File: src/rtl/iobus_arbiter.sv
// iobus_arbiter: round-robin two-master arbiter serialising transactions onto the single iobus port
//   clk, reset                     clock, async active-high reset
//   mN_req/memwrite/addr/wd        master N request and attributes (held until mN_ack)
//   mN_gnt/ack/rdata               ownership, one-cycle completion pulse, read data during ack
//   bus_memwrite/addr/wd, bus_rd   iobus side
module iobus_arbiter #(
  parameter int RD_LATENCY = 1
) (
  input  logic        clk,
  input  logic        reset,
  input  logic        m0_req,
  input  logic [1:0]  m0_memwrite,
  input  logic [31:0] m0_addr,
  input  logic [31:0] m0_wd,
  output logic        m0_gnt,
  output logic        m0_ack,
  output logic [31:0] m0_rdata,
  input  logic        m1_req,
  input  logic [1:0]  m1_memwrite,
  input  logic [31:0] m1_addr,
  input  logic [31:0] m1_wd,
  output logic        m1_gnt,
  output logic        m1_ack,
  output logic [31:0] m1_rdata,
  output logic [1:0]  bus_memwrite,
  output logic [31:0] bus_addr,
  output logic [31:0] bus_wd,
  input  logic [31:0] bus_rd
);
  localparam logic [1:0] IDLE = 2'd0, ISSUE = 2'd1, WAIT = 2'd2, RESP = 2'd3;
  logic [1:0]  state;
  logic        last_gnt;
  logic        owner;
  logic [2:0]  cnt;
  logic [1:0]  cap_mw;
  logic [31:0] cap_addr;
  logic [31:0] cap_wd;
  logic [31:0] cap_rd;
  logic        pick;
  logic        held;
  logic        resp_rd;
  // on contention the master that did not win last time goes next
  assign pick = (m0_req && m1_req) ? ~last_gnt : m1_req;
  always_ff @(posedge clk or posedge reset) begin
    if (reset) begin
      state    <= IDLE;
      last_gnt <= 1'b1;
      owner    <= 1'b0;
      cnt      <= 3'd0;
      cap_mw   <= 2'd0;
      cap_addr <= 32'd0;
      cap_wd   <= 32'd0;
      cap_rd   <= 32'd0;
    end else begin
      case (state)
        IDLE: if (m0_req || m1_req) begin
          owner    <= pick;
          last_gnt <= pick;
          cap_mw   <= pick ? m1_memwrite : m0_memwrite;
          cap_addr <= pick ? m1_addr : m0_addr;
          cap_wd   <= pick ? m1_wd : m0_wd;
          state    <= ISSUE;
        end
        ISSUE: if (cap_mw != 2'd0) begin
          state <= RESP;
        end else if (RD_LATENCY == 1) begin
          cap_rd <= bus_rd;
          state  <= RESP;
        end else begin
          cnt   <= 3'(RD_LATENCY - 1);
          state <= WAIT;
        end
        WAIT: begin
          cnt <= cnt - 3'd1;
          if (cnt == 3'd1) begin
            cap_rd <= bus_rd;
            state  <= RESP;
          end
        end
        default: state <= IDLE;
      endcase
    end
  end
  assign held         = (state == ISSUE) || (state == WAIT);
  assign resp_rd      = (state == RESP) && (cap_mw == 2'd0);
  assign m0_gnt       = (state != IDLE) && !owner;
  assign m1_gnt       = (state != IDLE) && owner;
  assign m0_ack       = (state == RESP) && !owner;
  assign m1_ack       = (state == RESP) && owner;
  assign m0_rdata     = (resp_rd && !owner) ? cap_rd : 32'd0;
  assign m1_rdata     = (resp_rd && owner) ? cap_rd : 32'd0;
  assign bus_memwrite = (state == ISSUE) ? cap_mw : 2'd0;
  assign bus_addr     = held ? cap_addr : 32'd0;
  assign bus_wd       = held ? cap_wd : 32'd0;
endmodule
File: config.mk
export PLATFORM = ihp-sg13g2
export DESIGN_NAME = iobus_arbiter
export DESIGN_NICKNAME = d
export VERILOG_FILES = /design/src/rtl/iobus_arbiter.sv
export SDC_FILE = /design/constraint.sdc
export NUM_CORES = 1
export LEC_CHECK = 0
export BUFFER_PORTS_ARGS = -buffer_cell sg13g2_buf_4
export CAP_MARGIN = 20
export CORE_MARGIN = 20
export CORE_UTILIZATION = 30
export CTS_BUF_LIST = sg13g2_buf_4 sg13g2_buf_8 sg13g2_buf_16
export DETAILED_ROUTE_END_ITERATION = 6
export PLACE_DENSITY_LB_ADDON = 0.3
export SLEW_MARGIN = 20
export SYNTH_ARGS = -nofsm -noshare
export SYNTH_HDL_FRONTEND = slang
export SYNTH_SLANG_ARGS = --single-unit
File: constraint.sdc
create_clock -name clk -period 3.1 [get_ports clk]
set_input_delay 0.31 -clock clk [delete_from_list [all_inputs] [get_ports clk]]
set_output_delay 0.31 -clock clk [all_outputs]
set_load 0.05 [all_outputs]
==> results by group, run 1 <==
Global route
  • Largest net degree at the start of global routing: 17
  • Gr usage total: 0.07404
  • Initial antenna violation count: 0
  • Vias in the first global route: around 5400
  • Global-route wire length before repair: 39870 um
  • Global route total overflow: 0

Min path
  • HP Start: bus_rd[15]
  • WHS Endpoint: cap_rd[15]
  • Worst min path class: in -> reg
  • Worst hold path depth: 2

Timing
  • Max Slew Vio Count: 0
  • Fin crit share: 0.6337
  • Worst Tran Pin Value: around 0.42 ns
  • Final hold vios: 0
  • Clk_skew: 0.002075 ns
  • Endpoints failing setup: 0
  • Setup TNS: 0 ns
  • Max Fclk: roughly 0.5 GHz
  • Slew margin rel.: 0.8306
  • Pins over their fanout limit: 1
  • RSZ-0062 raised after global routing: no
  • Fin crit period: slightly below 2 ns
  • Hold slack: 0.2067 ns

Pwr
  • Power density cells: 514.2 nW/um^2
  • Static leakage: approximately 1200 nW
  • VDD IR max: 23.50 mV

Synth
  • Post-Syn Area: roughly 10000 sq um
  • Post-synthesis sequential area ratio: 0.5264
  • #FFs+latches synth: 105
  • Synth cell types: 24
  • Ys flop type: dfrbpq_1
  • Syn nets: between 700 and 800
  • Post-Syn Instances: between 500 and 600
  • Syn avg cell area: around 18 sq um
  • Yosys warning count: 1

Floorplanning
  • Initial Util: 0.3056
  • TAP cells: 0
  • Row cnt: 47
  • Die area: slightly below 50000 sq um
  • Core area: around 32000 sq um
  • Num ports: 302
  • Chip Height: about 220 um
  • Horiz. Die Dim: approximately 220 um

Setup path
  • CP max stage delay: about 0.28 ns
  • Largest delay share family, worst path: buffers and inverters
  • Critical Path AT: approximately 1.7 ns
  • Worst Setup Path Type: reg -> out
  • CP endpoint kind: output pin
  • Slowest cell on crit path: dfrbpq_1
  • R2r startpoint: state[1]
  • Setup crit start kind: register
  • Reg2reg setup slack: between 1 and 1.5 ns
  • CP bufs+invs: 4
  • Worst R2R End: cap_addr[15]
  • Worst Path Max Fanout: 8
  • Required @ worst endpoint: 2.79 ns
  • Most frequent CP cell: buf_1
  • Register-to-Register Path Depth: 8
  • Stages on the worst setup path: 6
  • Crit path cell chain: xor2_1 > buf_1 > buf_1 > buf_1 > and2_1 > buf_4

Placed design
  • GPL Wtd Cong: 0.6035
  • Port buffer count: roughly 300
  • DP Wirelength: 23200 um

Layout
  • FF+latch area: between 5000 and 6000 sq um
  • P&R area growth vs syn: 49.42%
  • Layout cell share with drive strength beyond 1: 0.3666
  • Diode count: 0
  • Area of the multi-input gates: around 3800 sq um
  • Fillcell total: approximately 1900
  • Nets: 1055

Drt
  • Routed WL: 27000 um
  • Final ANT Viol Nets: 0
  • Routed vias/inst: about 5.4
  • Iter 0 DRT Violations: roughly 160
  • DRC viols: 0
  • Drt pass-1 iters: 6
  • Routed length per instance: 30.27 um
  • Vias post-DR: roughly 4800

Run status
  • Violated checks: max-fanout violations
  • Outcome: finished with violations

Clock tree
  • Root Driver: buf_8
  • Post-CTS setup buffer count: 0
  • Post-CTS Hold Buffers: 0
  • Clk sinks: about 110
  • Max clock buf depth: 2
  • Worst-Skew Late Latency: between 0.2 and 0.3 ns
  • CTS tree: built
  • TritonCTS buffer count: 17
  • Post-cts sizing count: 0
  • H-tree depth: 4
  • Reg clk slew, reported paths: approximately 0.03 ns

Flow run
  • Max Cap Viol: 0
==> area by class of cell <==
cell class | instances | share of cell area
flip-flops and latches | 105 | 0.3522
clock buffers | 17 | 0.05131
repair buffers | 369 | 0.3331
clock inverters | 7 | 0.002609
multi-input cells | 390 | 0.2589
inverters | 4 | 0.001864
==> cells by family (layout without fill, tap and decap cells) <==
kind of cell    after synthesis  after routing  share of synthesized area
compound gates               71             71                    0.07921
flops                       105            105                     0.5264
mux                          32             32                    0.05942
xor+xnor                      4              4                   0.005942
simple gates                283            283                     0.2421
buf+inv                      47            397                    0.08690
==> per-layer routing <==
| layer | wire, um | GRT usage | part of all wire | vias up |
|---|---|---|---|---|
| Metal1 | - | - | - | 2572 |
| Metal2 | 13170 | 0.1667 | 0.49 | 2192 |
| Metal3 | 13470 | 0.1312 | 0.50 | 37 |
| Metal4 | 369 | 0.001827 | 0.014 | 0 |
| Metal5 | 0 | 0 | 0 | - |
==> how the worst max path moves through the flow <==
stage | from | end
3_5_place_dp | state[1] | bus_wd[20]
3_3_place_gp | state[1] | bus_wd[20]
4_1_cts | state[1] | bus_wd[20]
2_1_floorplan | reset | cap_addr[0]
6_report | state[1] | bus_addr[10]
5_1_grt | state[1] | bus_addr[30]
==> cells in the final DEF (no fill, tap or decap) <==
cell	Yosys	routed
buf_4	5	301
nand2_1	133	133
and2_1	130	130
dfrbpq_1	105	105
a22oi_1	67	67
buf_1	5	67
mux2_1	32	32
buf_16	5	16
inv_1	3	10
nor2_1	6	6
nor3_1	4	4
xor2_1	3	3
a21o_1	3	3
nor2_2	2	2
and3_1	2	2
nand2b_2	2	2
nor4_2	2	2
o21ai_1	1	1
nand2b_1	1	1
xnor2_1	1	1
nor2b_2	1	1
inv_4	1	1
buf_8	16	1
buf_2	12	1
==> report_power, final <==
| group | total (mW) | internal, mW | switching [mW] |
|---|---|---|---|
| Clock | 1.17 | 0.779 | 0.387 |
| Combinational | 3.33 | 1.35 | 1.98 |
| Sequential | 3.02 | 2.76 | 0.259 |
| Total | 7.51 | 4.88 | 2.62 |
==> synth_stat cells, types with 4 or more instances <==
cell      number  area share
a22oi_1       67       0.074
and2_1       130        0.12
buf_1          5      0.0037
buf_16         5       0.023
buf_2         12       0.011
buf_4          5      0.0074
buf_8         16       0.039
dfrbpq_1     105        0.53
mux2_1        32       0.059
nand2_1      133       0.099
nor2_1         6      0.0045
nor3_1         4      0.0037
==> stage by stage <==
| stage | cells | setup slack [ns] | instance area (sq um) | util | power, mW |
|---|---|---|---|---|---|
| floorplan | 542 | 0.7770 | 9774 | - | 5.367 |
| detailed placement | 868 | 1.397 | 13820 | 0.4321 | 6.408 |
| CTS | 892 | 1.078 | 14600 | 0.4567 | 7.603 |
| global placement | 868 | 1.467 | 13820 | 0.4321 | 6.382 |
| global route | 892 | 0.9152 | 14600 | 0.4567 | 7.906 |
| finish | 892 | 1.135 | 14600 | 0.4567 | 7.509 |
==> registers in the layout (all words and copies together), names as in the netlist <==
name      flops
last_gnt      1
cap_rd       32
cap_wd       32
cap_mw        2
owner         1
state         2
cnt           3
cap_addr     32
(Power assumes the default switching activity.)
==> inputs of run 2 (changes only) <==
- clock period: 3.1 -> 2 ns (I/O delays scaled with it)
==> results by group, run 2 (same netlist as run 1, synthesis figures left out) <==
Min path
  • Worst min path class: in -> reg

Floorplanning
  • Num ports: 302 (unchanged)
  • Horiz. Die Dim: 220.5 um (unchanged)
  • Core area: 31980 sq um (unchanged)
  • Initial Util: 0.3056 (unchanged)
  • Row cnt: 47 (unchanged)
  • Chip Height: 220.5 um (unchanged)
  • Die area: 48620 sq um (unchanged)
  • TAP cells: 0 (unchanged)

Timing
  • Clk_skew: 0.007151 ns (+0.005076 ns)
  • Endpoints failing setup: 0 (unchanged)
  • RSZ-0062 raised after global routing: no
  • Max Slew Vio Count: 0 (unchanged)
  • Pins over their fanout limit: 1 (unchanged)
  • Worst Tran Pin Value: 0.4185 ns (-0.006138 ns)
  • Final hold vios: 0 (unchanged)
  • Slew margin rel.: 0.8331 (+0.002448)
  • Setup TNS: 0 ns (unchanged)
  • Fin crit share: 0.8903
  • Max Fclk: 0.5616 GHz
  • Fin crit period: 1.781 ns

Placed design
  • DP Wirelength: 23250 um (+0.25%)
  • GPL Wtd Cong: 0.6022 (-0.22%)
  • Post-DP Area: 13940 sq um (+0.87%)
  • Port buffer count: 301 (unchanged)

Drt
  • Routed length per instance: 30.14 um (-0.42%)
  • Routed WL: 27160 um (+0.59%)
  • Vias post-DR: 4900 (+2.1%)
  • Routed vias/inst: 5.438 (+1.0%)
  • DRC viols: 0 (unchanged)
  • Final ANT Viol Nets: 0 (unchanged)
  • Iter 0 DRT Violations: 212 (+30%)
  • Drt pass-1 iters: 4 (-2)

Layout
  • Nets: 1064 (+0.85%)
  • Commonest non-fill, non-tap cell in the layout: buf_4
  • Diode count: 0 (unchanged)
  • P&R area growth vs syn: 50.64%
  • Largest regs: cap_addr x32, cap_rd x32, cap_wd x32
  • Fillcell total: 1923 (+0.89%)
  • Area of the multi-input gates: 3781 sq um (unchanged)
  • Layout cell share with drive strength beyond 1: 0.3807 (+0.01410)
  • Most frequent cells in the layout: buf_4, nand2_1, and2_1
  • Layout Cell Area excl Fill: 14720 sq um (+0.82%)
  • FF+latch area: 5144 sq um (unchanged)

Clock tree
  • Max clock buf depth: 2 (unchanged)
  • Post-CTS Hold Buffers: 0 (unchanged)
  • H-tree depth: 4 (unchanged)
  • Clk sinks: 105 (unchanged)
  • Reg clk slew, reported paths: 0.03 ns (about the same)
  • TritonCTS buffer count: 17 (unchanged)
  • Post-CTS setup buffer count: 0 (unchanged)
  • Post-cts sizing count: 0 (unchanged)
  • CTS tree: built
  • Root Driver: buf_8
  • Worst-Skew Late Latency: 0.30 ns (about the same)

Global route
  • Gr usage total: 0.07306 (-0.0009818)
  • Global route total overflow: 0 (unchanged)
  • Largest net degree at the start of global routing: 17 (unchanged)
  • Initial antenna violation count: 0 (unchanged)
  • Vias in the first global route: 5263 (-2.8%)
  • Global-route wire length before repair: 39260 um (-1.5%)

Pwr
  • VDD IR max: 8.670 mV (-63%)
  • Static leakage: 1207 nW (-0.99%)
  • Power density cells: 796.1 nW/um^2 (+55%)

Setup path
  • Setup crit start kind: register
  • Required @ worst endpoint: 1.80 ns (-0.99 ns)
  • CP endpoint kind: output pin
  • Critical Path AT: 1.58 ns (-0.07 ns)
  • Reg2reg setup slack: 0.66 ns (-0.82 ns)
  • Worst Path Max Fanout: 8 (unchanged)
  • Worst Setup Path Type: reg -> out

Flow run
  • Max Cap Viol: 0 (unchanged)

Run status
  • Outcome: finished with violations
  • Violated checks: max-fanout violations
## run 2: changes by cell type in the layout (fill, tap and decap cells not counted), sizes merged
cell  delta
buf      +9
## run 2: worst max-delay path: stages, from the launching register on
cell	delay, ns
dfrbpq_1	0.27
xor2_1	0.33
buf_1	0.24
buf_1	0.18
and2_1	0.13
buf_4	0.12
## run 2: final timing paths
check / startpoint / to / depth (start not counted)
worst max-delay path: state[1] / bus_wd[27] / 5
worst min-delay path: bus_rd[2] / cap_rd[2] / 2
worst max register to register: state[0] / cap_rd[7] / 5
worst min register to register: cap_addr[27] / cap_addr[27] / 2
max in group asynchronous: reset / cap_rd[24] / 5
min in group asynchronous: reset / cap_wd[21] / 2
## run 2: report_power, final
part           total (mW)  internal (mW)  switching, mW
registers            4.67           4.27          0.396
clock network        1.82           1.21          0.607
logic                5.24           2.15           3.09
total                11.7           7.63           4.09
## run 2: area by class of cell
cell class | count | share of cell area
multi-input combinational | 390 | 0.2568
sequential | 105 | 0.3494
clock inverter | 7 | 0.002588
inverter | 4 | 0.001972
clock buffer | 17 | 0.05089
timing repair buffer | 378 | 0.3384
## run 2: metrics by stage
stage | utilization | setup slack (ns) | hold WS, ns | power, mW | cells
2_1_floorplan | - | 0.6733 | 0.2596 | 8.307 | 542
6_report | 0.4604 | 0.2195 | 0.08549 | 11.72 | 901
4_1_cts | 0.4604 | 0.1589 | 0.06306 | 11.86 | 901
5_1_grt | 0.4604 | 0.06139 | 0.03958 | 12.31 | 901
3_3_place_gp | 0.4358 | 0.5454 | 0.2688 | 9.970 | 877
3_5_place_dp | 0.4358 | 0.5081 | 0.2719 | 9.998 | 877
## run 2: per-layer routing
metal   up-vias  global-route usage  routed length, um
Metal1     2594                   -                  -
Metal2     2264              0.1744              13950
Metal3       42              0.1224              12840
Metal4        0            0.001005                363
Metal5        -                   0                  0
==> inputs of run 3 (changes only) <==
- ABC_AREA: unset -> 1
==> results by group, run 3 <==
Run status
  • Outcome: finished with violations
  • Violated checks: max-fanout violations

Synth
  • Syn avg cell area: 14.35 sq um (-20%)
  • Most common library cells after synthesis: nand3_1, nand2_1, dfrbpq_1
  • Dominant cell by count in the synthesized netlist: nand3_1
  • Post-Syn Instances: 733 (+35%)
  • Largest cells by area after synthesis: dfrbpq_1, nand3_1, nand2_1
  • Synth area leader: dfrbpq_1
  • Syn nets: 901 (+27%)
  • Synth cell types: 22 (-8.3%)
  • Yosys warning count: 1 (unchanged)
  • #FFs+latches synth: 105 (unchanged)
  • Post-synthesis sequential area ratio: 0.4889 (-0.03753)
  • Ys flop type: dfrbpq_1
  • Top cell type's share of synthesized area: 0.4889 (-0.03753)
  • Post-Syn Area: 10520 sq um (+7.6%)

Setup path
  • CP endpoint kind: output pin
  • Setup crit start kind: register
  • CP max stage delay: 0.24 ns (-0.09 ns)
  • Crit path cell chain: inv_1 > nor2_2 > nor2_1 > buf_1 > buf_1 > buf_1 > nor2b_1 > buf_4
  • Worst Path Max Fanout: 8 (unchanged)
  • Worst Setup Path Type: reg -> out
  • Required @ worst endpoint: 1.80 ns (about the same)
  • Largest delay share family, worst path: buffers and inverters
  • Most frequent CP cell: buf_1
  • Critical Path AT: 1.51 ns (-0.07 ns)
  • Slowest cell on crit path: dfrbpq_1
  • CP bufs+invs: 5 (+2)

Timing
  • Fin crit period: 1.715 ns (-0.06562 ns)
  • Clk_skew: 0.002427 ns (-0.004723 ns)
  • Max Fclk: 0.5831 GHz (+3.8%)
  • Worst Tran Pin Value: 0.2299 ns (-0.1886 ns)
  • Setup TNS: 0 ns (unchanged)
  • Pins over their fanout limit: 1 (unchanged)
  • Hold slack: 0.06115 ns (-0.02434 ns)
  • Fin crit share: 0.8575 (-0.03281)
  • Final worst slack: 0.2851 ns (+0.06562 ns)
  • Max Slew Vio Count: 0 (unchanged)
  • Endpoints failing setup: 0 (unchanged)
  • RSZ-0062 raised after global routing: no
  • Final hold vios: 0 (unchanged)
  • Slew margin rel.: 0.9083 (+0.07523)

Floorplanning
  • Horiz. Die Dim: 227.3 um (+3.1%)
  • Core area: 33880 sq um (+5.9%)
  • Row cnt: 48 (+2.1%)
  • TAP cells: 0 (unchanged)
  • Chip Height: 227.3 um (+3.1%)
  • Initial Util: 0.3106 (+0.004927)
  • Num ports: 302 (unchanged)
  • Die area: 51650 sq um (+6.2%)

Layout
  • Fin cells: 1104 (+23%)
  • Largest regs: cap_addr x32, cap_rd x32, cap_wd x32
  • Nets: 1267 (+19%)
  • Most frequent cells in the layout: buf_4, nand3_1, nand2_1
  • Diode count: 0 (unchanged)
  • Layout cell share with drive strength beyond 1: 0.2998 (-0.08087)
  • Fillcell total: 2064 (+7.3%)
  • P&R area growth vs syn: 49.44%
  • Commonest non-fill, non-tap cell in the layout: buf_4

Clock tree
  • H-tree depth: 4 (unchanged)
  • Post-CTS Hold Buffers: 0 (unchanged)
  • Reg clk slew, reported paths: 0.03 ns (about the same)
  • Worst-Skew Late Latency: 0.30 ns (about the same)
  • Post-cts sizing count: 0 (unchanged)
  • TritonCTS buffer count: 17 (unchanged)
  • CTS tree: built
  • Clk sinks: 105 (unchanged)
  • Post-CTS setup buffer count: 0 (unchanged)
  • Root Driver: buf_8
  • Max clock buf depth: 2 (unchanged)

Drt
  • Routed WL: 31620 um (+16%)
  • Vias post-DR: 5871 (+20%)
  • Final ANT Viol Nets: 0 (unchanged)
  • Drt pass-1 iters: 4 (unchanged)
  • Routed vias/inst: 5.318 (-2.2%)
  • DRC viols: 0 (unchanged)
  • Iter 0 DRT Violations: 210 (-0.94%)
  • Routed length per instance: 28.64 um (-5.0%)

Pwr
  • Static leakage: 1261 nW (+4.4%)
  • VDD IR max: 8.738 mV (+0.79%)
  • Power density cells: 737.6 nW/um^2 (-7.3%)
  • Power, Total: 11.60 mW (-1.1%)

Placed design
  • DP Wirelength: 26930 um (+16%)
  • Setup WS pre-CTS: 0.5713 ns (+0.06320 ns)
  • Port buffer count: 301 (unchanged)
  • Number of placed instances, taps included: 1080 (+23%)
  • GPL Wtd Cong: 0.6006 (-0.27%)

Global route
  • Initial antenna violation count: 0 (unchanged)
  • Global-route wire length before repair: 47130 um (+20%)
  • Largest net degree at the start of global routing: 17 (unchanged)
  • Gr usage total: 0.08175 (+0.008692)
  • Vias in the first global route: 6428 (+22%)
  • Global route total overflow: 0 (unchanged)

Flow run
  • Max Cap Viol: 0 (unchanged)

Min path
  • Worst min path class: in -> reg
[run 3: per-stage QoR]
step | util | area [sq um]
floorplan | - | 10520
global placement | 0.4409 | 14940
detailed placement | 0.4409 | 14940
CTS | 0.4641 | 15720
global route | 0.4641 | 15720
finish | 0.4641 | 15720
[run 3: power by group]
group | internal [mW] | switching (mW)
registers | 4.30 | 0.332
clock network | 1.21 | 0.623
logic | 1.95 | 3.18
[run 3: cell families (layout without fill, tap and decap cells)]
family | Yosys count | after routing | share of synthesized area
simple gates | 514 | 514 | 0.4083
compound gates | 4 | 4 | 0.003966
flops | 105 | 105 | 0.4889
buf+inv | 107 | 478 | 0.09467
xor+xnor | 3 | 3 | 0.004139
[run 3: cell type report]
| cell class | count | area, sq um | share of cell area |
|---|---|---|---|
| Inverter | 46 | 259.5 | 0.01650 |
| Multi-Input combinational cell | 521 | 4382 | 0.2787 |
| Clock buffer | 17 | 749.3 | 0.04766 |
| Timing Repair Buffer | 408 | 5151 | 0.3276 |
| Clock inverter | 7 | 38.10 | 0.002423 |
| Sequential cell | 105 | 5144 | 0.3271 |
[run 3: layer usage]
layer / up-vias / global-route usage / wire length (um)
Metal1: 3187 / - / -
Metal3: 60 / 0.1382 / 15110
Metal4: 0 / 0 / 167
Metal2: 2624 / 0.1946 / 16350
Metal5: - / 0 / 0
[run 3: final timing paths]
path / from / to / slack (ns) / cells after the start
max: state[1] / bus_addr[17] / 0.29 / 8
max in group asynchronous: reset / cap_rd[1] / 1.30 / 4
max reg2reg: state[1] / cap_addr[6] / 0.60 / 8
min: bus_rd[15] / cap_rd[15] / 0.06 / 3
min in group asynchronous: reset / cap_rd[24] / 0.18 / 2
min reg2reg: cnt[2] / cnt[2] / 0.29 / 1
[run 3: worst register-to-register path, stage delays in order, from the launching register on]
cell,delay (ns)
dfrbpq_1,0.22
nor2_2,0.15
inv_2,0.05
nor2_2,0.12
buf_1,0.22
buf_1,0.18
buf_1,0.19
nand3_1,0.11
nand3_1,0.05
